[src/rtl/lab4_minterm_sweeper.sv]
// lab4_minterm_sweeper
//   Walks a 7-input combinational function through every input vector in
//   ascending order (0 .. 2^N_IN-1), sampling func_in once per vector and
//   accumulating the ones count plus the first and last asserted indices.
//   Optional 16-bit LFSR-style signature of the output stream when the
//   macro LAB4_SWEEP_SIGNATURE_EN is defined.
module lab4_minterm_sweeper #(
   parameter int N_IN  = 7,
   parameter int CNT_W = 8
) (
   input  logic             clk,
   input  logic             reset,
   input  logic             start,
   input  logic             abort,
   output logic [N_IN-1:0]  vec_out,
   input  logic             func_in,
   output logic             busy,
   output logic             done,
   output logic [CNT_W-1:0] ones_count,
   output logic             any_one,
   output logic [N_IN-1:0]  first_one,
   output logic [N_IN-1:0]  last_one
`ifdef LAB4_SWEEP_SIGNATURE_EN
   ,
   output logic [15:0]      sig
`endif
);

   typedef enum logic [1:0] {
      S_IDLE  = 2'd0,
      S_SWEEP = 2'd1,
      S_DONE  = 2'd2
   } state_t;

   localparam logic [N_IN-1:0] VEC_MAX = '1;

   state_t           r_state;
   state_t           w_state_next;
   logic             w_clear;      // accepted start: zero vector and results
   logic             w_sample;     // fold func_in into the results this cycle
   logic             w_last_vec;   // final vector of the sweep is on vec_out

   logic [N_IN-1:0]  r_vec;
   logic [CNT_W-1:0] r_ones;
   logic             r_any;
   logic [N_IN-1:0]  r_first;
   logic [N_IN-1:0]  r_last;

   // State register.
   always_ff @(posedge clk) begin
      // NOTE: sequential state uses non-blocking assignments so every register
      // sees the pre-edge values of the others, independent of block order.
      if (reset) r_state <= S_IDLE;
      else       r_state <= w_state_next;
   end

   // Next-state decode and control strobes; abort outranks the final-vector exit.
   always_comb begin
      // NOTE: every signal driven here gets a default first, so no path can
      // leave it unassigned and infer a latch.
      w_state_next = r_state;
      w_clear      = 1'b0;
      w_sample     = 1'b0;
      w_last_vec   = (r_vec == VEC_MAX);
      unique case (r_state)
         S_IDLE: begin
            if (start) begin
               w_state_next = S_SWEEP;
               w_clear      = 1'b1;
            end
         end
         S_SWEEP: begin
            if (abort) begin
               w_state_next = S_IDLE;
            end else begin
               w_sample = 1'b1;
               if (w_last_vec) w_state_next = S_DONE;
            end
         end
         S_DONE: begin
            if (start) begin
               w_state_next = S_SWEEP;
               w_clear      = 1'b1;
            end else begin
               w_state_next = S_IDLE;
            end
         end
         default: w_state_next = S_IDLE;
      endcase
   end

   // Vector counter: restarts at 0 on start, steps through the sweep, and
   // returns to 0 on abort or after the last vector.
   always_ff @(posedge clk) begin
      if (reset || w_clear) begin
         r_vec <= '0;
      end else if (r_state == S_SWEEP) begin
         if (abort || w_last_vec) r_vec <= '0;
         else                     r_vec <= r_vec + 1'b1;
      end
   end

   // Result accumulators: cleared on an accepted start, held otherwise.
   always_ff @(posedge clk) begin
      if (reset || w_clear) begin
         r_ones  <= '0;
         r_any   <= 1'b0;
         r_first <= '0;
         r_last  <= '0;
      end else if (w_sample && func_in) begin
         r_ones <= r_ones + 1'b1;
         r_last <= r_vec;
         if (!r_any) begin
            r_first <= r_vec;
            r_any   <= 1'b1;
         end
      end
   end

`ifdef LAB4_SWEEP_SIGNATURE_EN
   logic [15:0] r_sig;

   // Signature shifts in func_in, mixed with taps 15/13/12/10, once per sampled vector.
   always_ff @(posedge clk) begin
      if (reset || w_clear) r_sig <= '0;
      else if (w_sample)    r_sig <= {r_sig[14:0], r_sig[15] ^ r_sig[13] ^ r_sig[12] ^ r_sig[10] ^ func_in};
   end

   assign sig = r_sig;
`endif

   assign vec_out    = r_vec;
   assign busy       = (r_state == S_SWEEP);
   assign done       = (r_state == S_DONE);
   assign ones_count = r_ones;
   assign any_one    = r_any;
   assign first_one  = r_first;
   assign last_one   = r_last;

endmodule

[config.mk]
export PLATFORM = ihp-sg13g2
export DESIGN_NAME = lab4_minterm_sweeper
export DESIGN_NICKNAME = d
export VERILOG_FILES = /design/src/rtl/lab4_minterm_sweeper.sv
export SDC_FILE = /design/constraint.sdc
export NUM_CORES = 1
export LEC_CHECK = 0
export BUFFER_PORTS_ARGS = -buffer_cell sg13g2_buf_2
export CAP_MARGIN = 40
export CORE_MARGIN = 24
export CORE_UTILIZATION = 25
export CTS_CLUSTER_SIZE = 6
export DETAILED_ROUTE_END_ITERATION = 7
export GPL_TIMING_DRIVEN = 0
export PLACE_DENSITY_LB_ADDON = 0.12
export SLEW_MARGIN = 10
export SYNTH_ARGS = -nofsm -noshare
export SYNTH_HDL_FRONTEND = slang
export SYNTH_SLANG_ARGS = --single-unit
[constraint.sdc]
create_clock -name clk -period 1.2 [get_ports clk]
set_input_delay 0.36 -clock clk [delete_from_list [all_inputs] [get_ports clk]]
set_output_delay 0.36 -clock clk [all_outputs]
set_load 0.01 [all_outputs]
### After elaboration in Yosys (flattened, before gate mapping)

Cells that the tools add are included.

* bits in registers: 32
* input port bits: 5
* output and inout bits: 32
* word-level logic and storage cells: 31

* bitwise logic cells: 1
* mux-type cells: 10
* $add $sub $neg: 2
* reductions and logical operators: 7
* eq/ne operators: 5

Operators by type and width (count)
* adder 8 x 1 -> 8 bit (second input constant): 1
* adder 7 x 1 -> 7 bit (second input constant): 1
* == test 7 bit (second input constant): 1
* two-way mux 7 bit: 1
* two-way mux 2 bit: 3
* one-hot mux 2 bit (3 select lines): 1
* two-way mux 1 bit: 5
* AND reduction 2 bit: 2
* != test 3 x 2 -> 1 bit (second input constant): 1
* == test 2 x 1 -> 1 bit (second input constant): 1
* == test 2 bit (second input constant): 1
* zero test 2 bit: 1
* logical OR 1 bit: 2
* != test 2 bit (second input constant): 1
* OR reduction 2 bit: 1
* logical AND 1 bit: 1
* NOT 1 bit: 1

### Logic depth before layout (Yosys ltp)

Gate-level depths: netlist of the first run.

* depth after elaboration: 4
* mapped depth: 7
* depth with buffers taken out: 5

### Worst setup path after synthesis of the first run

OpenSTA, ideal clock, no wires.

* kind: input to register
* from: input abort
* to: register r_ones[7], in the netlist ones_count[7]
* setup slack: 0.084 ns
* library setup time: 0.126 ns
* buffers on the path: 1
* arrival: 0.990 ns
* stages: 5
* data required time: 1.074 ns
* cell sequence: buf_8 -> nand2b_2 -> or4_1 -> or3_1 -> a21oi_1

* longest elaborated chain between the ends: 3

Ends and longest elaborated chain
* from (decl): line 14 `input logic abort,`
* two-way mux 1 bit: line 73 `if (abort) begin`
* two-way mux 1 bit: line 65 `unique case (r_state)`
* logical AND 1 bit: line 110 `end else if (w_sample && func_in) begin`
* to (signal assigned): line 111 `r_ones <= r_ones + 1'b1;`
* to (decl): line 44 `logic [CNT_W-1:0] r_ones;`

Every way passes these cells.
A chain may end at the register's enable or synchronous reset.

### Final worst setup path of the first run

* from: register r_state[1]
* to: output busy

* longest elaborated chain between the ends: 1

Ends and longest elaborated chain
* from (decl): line 37 `state_t r_state;`
* from (signal assigned): line 54 `else r_state <= w_state_next;`
* == test 2 x 1 -> 1 bit: line 133 `assign busy = (r_state == S_SWEEP);`
* to (decl): line 17 `output logic busy,`

Every way passes these cells.

==> metrics.yaml, run 1 <==
run_status:
  outcome: "completed"
clocking:
  cts.clk_slew.worst_paths_ns: 0.04
  clock_latency_ns: 0.23
  cts_tree: "done"
  root_buffer: "buf_4"
  cts.htree.levels: 3
  cts_inserted_buffers: 9
  ctsHoldBuffers: 0
  cts_sinks: 32
  clockBufferDepth: 2
setup_path:
  crit_type: "reg2out"
  cp.arrival_ns: 0.78
  rrSetupSlack_ns: 0.10
  cp-end-kind: "output pin"
  startpoint_type: "flip-flop"
  worstPathRequired_ns: 0.84
  crit_fanout: 8
layout:
  n_antenna_cell: 0
  layout-drive-gt1-share_pct: 24.7
  synthToLayoutAreaGrowth_pct: 31.4
  fin_cells: 247
  design.final.nets: 254
routing:
  vias_per_cell: 5.13
  wl_metal4_um: 4
  metal3_length_mm: 3.08
  postRouteAntennaNets: 0
  wl_mm: 5.95
  drtIter0Drc: 26
  vias: 1267
  wl_metal2_mm: 2.87
  routedWlPerCell_um: 24.1
  drtPass1Iterations: 4
  top_layer: "Metal4"
  drc: 0
timing:
  tns_ns: 0
  period_share_pct: 94.9
  skew_ns: 0.00263
  fin_hold_ws_ns: 0.268
  finalSetupViolations: 0
  fanout_violations: 0
  relSlewSlack_pct: 89.5
  drv_slew: 0
  max_slew.worst_pin.slew_ns: 0.263
  layout_min_cycle_time_ns: 1.14
  rsz0062_at_grt: "yes"
  fmax_mhz: 879
  hold_viol: 0
grt:
  grt_pass1_wl_mm: 9.16
  grt_pass1_vias: 1403
  grtUsageTotal_pct: 3.65
  grt_antenna_before_repair: 0
  grt_max_degree: 9
  grt_overflow: 0
logic_synthesis:
  synth_area_um2: 2760
  synthTopCellsByCount: "dfrbpq_1, nand2_1, a21oi_1, nor2_1"
  netlist.area_leader.share_pct: 56.7
  synth_cell_types: 29
  synthFlopType: "dfrbpq_1"
  postSynthCellCount: 160
  synth_seq_cells: 32
  synth.avg_cell_area_um2: 17.3
  yosysMostFrequentCell: "dfrbpq_1"
  ys_warn_count: 1
  synth.largest_area_cell: "dfrbpq_1"
  synthTopCellsByArea: "dfrbpq_1, a21oi_1, nand2_1"
  ys_seq_area_share_pct: 56.7
placement:
  port_buffers: 35
  gp_congestion: 0.504
  dp_hpwl_mm: 4.57
  dp_cells: 235
floorplan:
  num_rows: 27
  core-area_um2: 10700
  nWellTaps: 0
  ios: 37
  initial_core_util_pct: 25.8
  die_height_um: 153
  die_w_um: 153
  fp.dieArea_um2: 23500
power:
  cellPowerDensity_nw_per_um2: 576
  ir_drop_mv: 4.73
  p_leak_nw: 454
flow_run:
  cap_violations: 0
min_path:
  hp-class: "in2reg"
-- routing by layer --
metal / up-vias / track usage, %
Metal1: 703 / -
Metal2: 562 / 7.99
Metal3: 2 / 6.72
Metal4: 0 / 0
Metal5: - / 0
-- sequential cells by signal (all words and copies together), names as in the netlist --
signal	count
ones_count	8
first_one	7
last_one	7
vec_out	7
r_state	2
any_one	1
-- worst paths after layout --
check,from,to,cells after the start
min,reset,r_state[0]$_SDFFE_PP0P_,2
min reg2reg,last_one[3]$_SDFFE_PP0P_,last_one[3]$_SDFFE_PP0P_,2
max,r_state[1]$_SDFFE_PP0P_,busy,5
max reg2reg,vec_out[0]$_SDFFE_PP0P_,vec_out[2]$_SDFFE_PP0P_,7
-- per-stage QoR --
stage          total power, W  worst slack (ns)  cell area (um2)  utilization [%]
5_1_grt               0.00218           -0.0119             3630             33.8
3_5_place_dp          0.00156            -0.314             3370             31.4
2_1_floorplan         0.00152            0.0843             2990                -
4_1_cts               0.00210            0.0132             3550             33.1
6_report              0.00209            0.0617             3630             33.8
3_3_place_gp          0.00155           -0.0300             3310             30.8
-- what timing repair did --
| action | 4_1_cts | 5_1_grt |
|---|---|---|
| endpoints found under the setup margin | 18 | 10 |
| gates cloned | 0 | 0 |
| setup buffers | 1 | 2 |
| resized for setup | 8 | 6 |
-- worst max-delay path, cell delays in order (launching register included) --
cell	delay, ns
dfrbpq_1	0.17
nand2b_2	0.12
inv_2	0.05
buf_8	0.08
buf_16	0.07
buf_16	0.06
-- cells by family (layout without fill, tap and decap cells) --
logic type	after synthesis	after routing	synth area share, %
mux	1	1	0.657
simple gates	73	73	23.5
xor+xnor	9	9	4.73
compound gates	28	28	9.45
other cells	1	32	0.263
buf+inv	16	72	4.66
flops	32	32	56.7
-- power breakdown --
| group | switching (W) | internal (W) |
|---|---|---|
| sequential | 0.00000265 | 0.00145 |
| clock | 0.000254 | 0.000274 |
| combinational | 0.0000646 | 0.0000497 |
-- cell usage in the layout (no fill, tap or decap) --
| master | instances |
|---|---|
| nand4_1 | 6 |
| nand2b_1 | 7 |
| dfrbpq_1 | 32 |
| and2_1 | 1 |
| nand2_1 | 26 |
| nor2_1 | 10 |
| nor2_2 | 1 |
| a21oi_2 | 1 |
| nor3_1 | 6 |
| nand2b_2 | 2 |
| and4_1 | 2 |
| or2_1 | 1 |
| buf_16 | 2 |
| nor2b_1 | 3 |
| inv_1 | 4 |
| buf_4 | 10 |
| nand3b_1 | 1 |
| buf_8 | 2 |
| a22oi_1 | 1 |
| nor4_1 | 1 |
| or3_1 | 2 |
| buf_2 | 41 |
| xnor2_1 | 2 |
| xor2_1 | 7 |
| buf_1 | 11 |
| mux2_1 | 1 |
| a21oi_1 | 22 |
| nand3_1 | 3 |
| or4_1 | 1 |
| inv_2 | 2 |
| tiehi | 32 |
| o21ai_1 | 4 |
-- area by class of cell --
cell class / count / area, um2
clock buffers: 9 / 131
inverters: 6 / 36.3
tie cells: 32 / 232
repair buffers: 47 / 494
flip-flops and latches: 32 / 1570
multi-input cells: 111 / 1060
fillers: 730 / 7100
plain buffers: 10 / 111
No activity file was read; power rests on OpenSTA's default activity.
==> run 2, diff against run 1 <==
--- a/config.mk
+++ b/config.mk
@@ -7,6 +7,8 @@
 export LEC_CHECK = 0
 export BUFFER_PORTS_ARGS = -buffer_cell sg13g2_buf_2
 export CAP_MARGIN = 40
+export CELL_PAD_IN_SITES_DETAIL_PLACEMENT = 0
+export CELL_PAD_IN_SITES_GLOBAL_PLACEMENT = 1
 export CORE_MARGIN = 24
 export CORE_UTILIZATION = 25
 export CTS_CLUSTER_SIZE = 6
==> run 2 against run 1 <==
Critical endpoint is now first_one[5]$_SDFFE_PP0P_. Sequential power barely moved. Via count is 2.4% lower. Wire length is 0.91% lower. Flip-flop and latch count is the same. Die area unchanged. Largest power group unchanged. Final area fell by 2.1%. Hold slack improved by 0.0050 ns. Maximum frequency up 2.0%. Total power fell by 1.1%. Largest cell class unchanged.
==> metrics.yaml, run 2 (same netlist as run 1, synthesis figures left out) <==
setup_path:
  cp.arrival_ns: 1.22  # +0.44 ns
  startpoint_type: "input pin"
  cp-end-kind: "flip-flop"
  crit_fanout: 8  # unchanged
  cp_num_buf_inv: 6  # +2
  crit_top_cell: "buf_2"
  path_delay_family: "buffers and inverters"
  worstPathRequired_ns: 1.31  # +0.47 ns
  crit_type: "in2reg"
  cp_slowest_cell: "and4_1"
  critical-path-max-stage-delay_ns: 0.17  # about the same
  crit_chain: "buf_8 > buf_2 > inv_2 > and4_1 > buf_2 > buf_2 > buf_2 > nand2b_1 > a21oi_1"
placement:
  port_buffers: 35  # unchanged
  dp_hpwl_mm: 4.58  # +0.25%
  gp_congestion: 0.482  # -4.4%
  pre_cts_ws_ns: -0.316  # -0.00178 ns
layout:
  synthToLayoutAreaGrowth_pct: 28.6
  layout-drive-gt1-share_pct: 24.8  # +0.10 points
  fillCellCount: 729  # -0.14%
  final_util_pct: 33.1  # -0.71 points
  multiInputGateArea_um2: 1070  # +1.0%
  largest_register_ffs: 8  # unchanged
  n_antenna_cell: 0  # unchanged
  final_cell_mix: "buf_2, dfrbpq_1, tiehi"
  final_common_cell: "buf_2"
  design.final.nets: 253  # -0.39%
  ff_latch_area_um2: 1570  # unchanged
floorplan:
  num_rows: 27  # unchanged
  nWellTaps: 0  # unchanged
  fp.dieArea_um2: 23500  # unchanged
  initial_core_util_pct: 25.8  # unchanged
  die_w_um: 153  # unchanged
  die_height_um: 153  # unchanged
  core-area_um2: 10700  # unchanged
  ios: 37  # unchanged
grt:
  grt_pass1_vias: 1352  # -3.6%
  grt_pass1_wl_mm: 9.12  # -0.39%
  grt_antenna_before_repair: 0  # unchanged
  grt_overflow: 0  # unchanged
  grt_max_degree: 9  # unchanged
  grtUsageTotal_pct: 3.67  # +0.021 points
timing:
  fanout_violations: 0  # unchanged
  finalSetupViolations: 0  # unchanged
  max_slew.worst_pin.slew_ns: 0.280  # +0.0165 ns
  period_share_pct: 93.0  # -1.8 points
  layout_min_cycle_time_ns: 1.12  # -0.0221 ns
  rsz0062_at_grt: "no"
  layout_setup_ws_ns: 0.0838  # +0.0221 ns
  drv_slew: 0  # unchanged
  skew_ns: 0.00345  # +0.000823 ns
  relSlewSlack_pct: 88.8  # -0.66 points
  hold_viol: 0  # unchanged
  fmax_mhz: 896  # +2.0%
  tns_ns: 0  # unchanged
power:
  swShare_pct: 15.3  # -0.025 points
  seqPwrFrac_pct: 70.0  # +0.7 points
  power.switching_w: 0.000317  # -1.2%
  ir_drop_mv: 6.59  # +39%
  combPwrFrac_pct: 4.5  # -1.0 points
  total_power_w: 0.00207  # -1.1%
  internal_power_w: 0.00175  # -1.0%
  p_leak_nw: 458  # +0.87%
  cellPowerDensity_nw_per_um2: 582  # +1.1%
  clkPwrFrac_pct: 25.5  # +0.3 points
routing:
  vias: 1237  # -2.4%
  postRouteAntennaNets: 0  # unchanged
  drc: 0  # unchanged
  routedWlPerCell_um: 24.0  # -0.50%
  drtIter0Drc: 38  # +46%
  drtPass1Iterations: 4  # unchanged
  wl_mm: 5.90  # -0.91%
  vias_per_cell: 5.03  # -2.0%
clocking:
  root_buffer: "buf_4"
  cts_sinks: 32  # unchanged
  cts_inserted_buffers: 9  # unchanged
  cts.clk_slew.worst_paths_ns: 0.04  # about the same
  ctsHoldBuffers: 0  # unchanged
  clockBufferDepth: 2  # unchanged
  clock_latency_ns: 0.23  # about the same
  cts_tree: "done"
  cts.htree.levels: 3  # unchanged
flow_run:
  cap_violations: 0  # unchanged
run_status:
  outcome: "completed"
min_path:
  hp-class: "in2reg"
-- run 2: cell count changes in the layout (fill, tap and decap cells not counted), sizes merged --
cell,delta
buf,-1
-- run 2: final timing paths --
| kind | from | to | slack, ns | cells past startpoint |
|---|---|---|---|---|
| min | reset | r_state[0]$_SDFFE_PP0P_ | 0.27 | 2 |
| min reg2reg | last_one[3]$_SDFFE_PP0P_ | last_one[3]$_SDFFE_PP0P_ | 0.30 | 2 |
| max reg2reg | vec_out[0]$_SDFFE_PP0P_ | vec_out[3]$_SDFFE_PP0P_ | 0.09 | 7 |
| max | abort | first_one[5]$_SDFFE_PP0P_ | 0.08 | 9 |
-- run 2: what timing repair did --
action	4_1_cts	5_1_grt
setup endpoints to repair	10	17
pin swaps	0	1
gates resized for setup	2	4
setup buffers	1	1
-- run 2: power groups by stage --
stage / logic, W / registers, W / clock network [W]
3_3_place_gp: 0.0000824 / 0.00147 / 0
4_1_cts: 0.0000898 / 0.00145 / 0.000549
2_1_floorplan: 0.0000549 / 0.00147 / 0
6_report: 0.0000923 / 0.00145 / 0.000528
5_1_grt: 0.000106 / 0.00145 / 0.000605
3_5_place_dp: 0.0000892 / 0.00147 / 0
-- run 2: layout make-up --
class / instances / area share [%]
Timing Repair Buffer: 46 / 11.9
Buffer: 10 / 2.71
Sequential cell: 32 / 44.1
Clock buffer: 9 / 3.68
Tie cell: 32 / 6.53
Inverter: 6 / 0.970
Multi-Input combinational cell: 111 / 30.1
-- run 2: per-stage QoR --
stage / hold WS, ns / instances / cell area [um2]
floorplan: 0.303 / 191 / 2990
global placement: 0.291 / 226 / 3310
detailed placement: 0.294 / 235 / 3370
CTS: 0.255 / 245 / 3510
global route: 0.246 / 246 / 3550
finish: 0.273 / 246 / 3550
-- run 2: metal layers --
metal	wire [um]	track usage [%]
Metal2	3280	9.32
Metal3	2610	5.77
Metal4	12	0
Metal5	0	0
==> run 3, diff against run 2 <==
--- a/config.mk
+++ b/config.mk
@@ -9,12 +9,15 @@
 export CAP_MARGIN = 40
 export CELL_PAD_IN_SITES_DETAIL_PLACEMENT = 0
 export CELL_PAD_IN_SITES_GLOBAL_PLACEMENT = 1
+export CORE_ASPECT_RATIO = 0.8
 export CORE_MARGIN = 24
 export CORE_UTILIZATION = 25
 export CTS_CLUSTER_SIZE = 6
 export DETAILED_ROUTE_END_ITERATION = 7
 export GPL_TIMING_DRIVEN = 0
+export HOLD_SLACK_MARGIN = 0.1
 export PLACE_DENSITY_LB_ADDON = 0.12
+export SETUP_SLACK_MARGIN = 0.3
 export SLEW_MARGIN = 10
 export SYNTH_ARGS = -nofsm -noshare
 export SYNTH_HDL_FRONTEND = slang
==> run 3 against run 2 <==
Combinational power rose by 78%. Sequential power barely moved. Clock-buffer cell count rose by 7. Clock skew rose by 0.0047 ns. Utilization rose by 11 points. Register-to-register slack improved by 0.04 ns. Via count rose by 15%. Sequential share of layout area fell by 9.5 points. Wire length rose by 13%. First-iteration DRC count rose by 7.9%. Critical endpoint is now ones_count[6]$_SDFFE_PP0P_. Largest power group unchanged.
==> metrics.yaml, run 3 (same netlist as run 1, synthesis figures left out) <==
run_status:
  outcome: "completed"
floorplan:
  die_height_um: 142  # -7.2%
  core-area_um2: 10600  # -0.96%
  num_rows: 24  # -11%
  fp.dieArea_um2: 23500  # +0.27%
  nWellTaps: 0  # unchanged
  ios: 37  # unchanged
  initial_core_util_pct: 26.0  # +0.25 points
  die_w_um: 166  # +8.1%
grt:
  grt_overflow: 0  # unchanged
  grtUsageTotal_pct: 4.05  # +0.37 points
  grt_antenna_before_repair: 0  # unchanged
  grt_pass1_vias: 1524  # +13%
  grt_max_degree: 9  # unchanged
  grt_pass1_wl_mm: 10.1  # +11%
routing:
  drtPass1Iterations: 4  # unchanged
  wl_metal2_mm: 3.55  # +8.3%
  metal3_length_mm: 3.04  # +16%
  vias_per_cell: 4.80  # -4.5%
  routedWlPerCell_um: 22.6  # -5.8%
  wl_metal4_um: 94  # +680%
  top_layer: "Metal4"
  drc: 0  # unchanged
  vias: 1422  # +15%
  wl_mm: 6.68  # +13%
  drtIter0Drc: 41  # +7.9%
  postRouteAntennaNets: 0  # unchanged
power:
  ir_drop_mv: 6.78  # +2.9%
  p_leak_nw: 403  # -12%
  total_power_w: 0.00223  # +8.0%
  cellPowerDensity_nw_per_um2: 480  # -18%
layout:
  n_antenna_cell: 0  # unchanged
  largest_register_ffs: 8  # unchanged
  fillCellCount: 692  # -5.1%
  multiInputGateArea_um2: 1180  # +10%
  layout-drive-gt1-share_pct: 43.2  # +18 points
  final_common_cell: "buf_1"
  design.final.nets: 296  # +17%
  ff_latch_area_um2: 1610  # +2.7%
  final_cell_mix: "buf_1, tiehi, buf_2"
  synthToLayoutAreaGrowth_pct: 68.4
  final_util_pct: 43.8  # +11 points
timing:
  drv_slew: 0  # unchanged
  rsz0062_at_grt: "yes"
  max_slew.worst_pin.slew_ns: 0.164  # -0.116 ns
  layout_min_cycle_time_ns: 1.07  # -0.0446 ns
  hold_viol: 0  # unchanged
  finalSetupViolations: 0  # unchanged
  skew_ns: 0.00810  # +0.00465 ns
  period_share_pct: 89.3  # -3.7 points
  relSlewSlack_pct: 93.5  # +4.6 points
  fanout_violations: 0  # unchanged
  fmax_mhz: 933  # +4.2%
clocking:
  cts.clk_slew.worst_paths_ns: 0.04  # about the same
  ctsHoldBuffers: 0  # unchanged
  cts_tree: "done"
  cts_sinks: 32  # unchanged
  cts_inserted_buffers: 9  # unchanged
  cts.htree.levels: 3  # unchanged
  root_buffer: "buf_4"
  clock_latency_ns: 0.23  # about the same
  clockBufferDepth: 2  # unchanged
placement:
  gp_congestion: 0.468  # -2.9%
  port_buffers: 35  # unchanged
  dp_hpwl_mm: 4.63  # +1.0%
setup_path:
  crit_type: "reg2reg"
  worstPathRequired_ns: 1.31  # about the same
  cp-end-kind: "flip-flop"
  cp.arrival_ns: 1.18  # -0.04 ns
  crit_fanout: 5  # -3
  reg2reg_depth: 7  # unchanged
  startpoint_type: "flip-flop"
min_path:
  whs_path_depth: 2  # unchanged
  hp-class: "in2reg"
flow_run:
  cap_violations: 0  # unchanged
==> run 3: changes by cell type in the layout (fill, tap and decap cells not counted), moves of 4 or more <==
cell      delta
nand2_1     -10
dfrbpq_1    -23
dfrbpq_2    +23
a21oi_2      +9
nand2_2     +10
a21oi_1      -9
buf_2       -14
buf_1       +31
buf_8       +27
buf_16       +4
==> run 3: timing repair <==
item	CTS	global route
cloned	0	0
pin swaps	15	17
endpoints found under the setup margin	49	64
setup buffers	24	21
gates resized for setup	62	38
==> run 3: cell type report <==
type | instances | area share, %
clock buffer | 16 | 3.90
timing repair buffer | 89 | 26.0
multi-input combinational | 111 | 25.4
tie | 32 | 4.99
inverter | 6 | 0.780
buffer | 10 | 4.37
sequential | 32 | 34.6
==> run 3: routing by layer <==
metal / vias up / track usage (%)
Metal2: 610 / 9.44
Metal1: 800 / -
Metal3: 12 / 6.88
Metal4: 0 / 0.136
Metal5: - / 0
==> run 3: metrics by stage <==
stage,std cells,setup TNS [ns],cell area (um2),worst slack [ns],hold slack (ns)
6_report,296,0,4650,0.128,0.267
3_5_place_dp,235,-2.80,3420,-0.319,0.295
2_1_floorplan,191,0,3040,0.135,0.301
4_1_cts,275,0,4190,0.129,0.261
5_1_grt,296,0,4650,0.0720,0.243
3_3_place_gp,226,0,3360,0.0481,0.292
==> run 3: critical path, cell delays in order, from the launching register on <==
cell      delay, ns
dfrbpq_1       0.17
nand2b_2       0.12
buf_1          0.08
buf_1          0.07
or4_1          0.26
buf_1          0.09
o21ai_1        0.09
a21oi_1        0.07
==> run 3: power by group <==
part	switching [W]	total [W]	internal, W
registers	0.00000302	0.00145	0.00145
clock network	0.000277	0.000616	0.000339
logic	0.0000786	0.000164	0.0000858
==> run 3: final timing paths <==
kind,from,endpoint,slack (ns)
max reg2reg,r_state[1]$_SDFFE_PP0P_,ones_count[6]$_SDFFE_PP0P_,0.13
max,r_state[1]$_SDFFE_PP0P_,ones_count[6]$_SDFFE_PP0P_,0.13
min,reset,r_state[0]$_SDFFE_PP0P_,0.27
min reg2reg,last_one[5]$_SDFFE_PP0P_,last_one[5]$_SDFFE_PP0P_,0.30
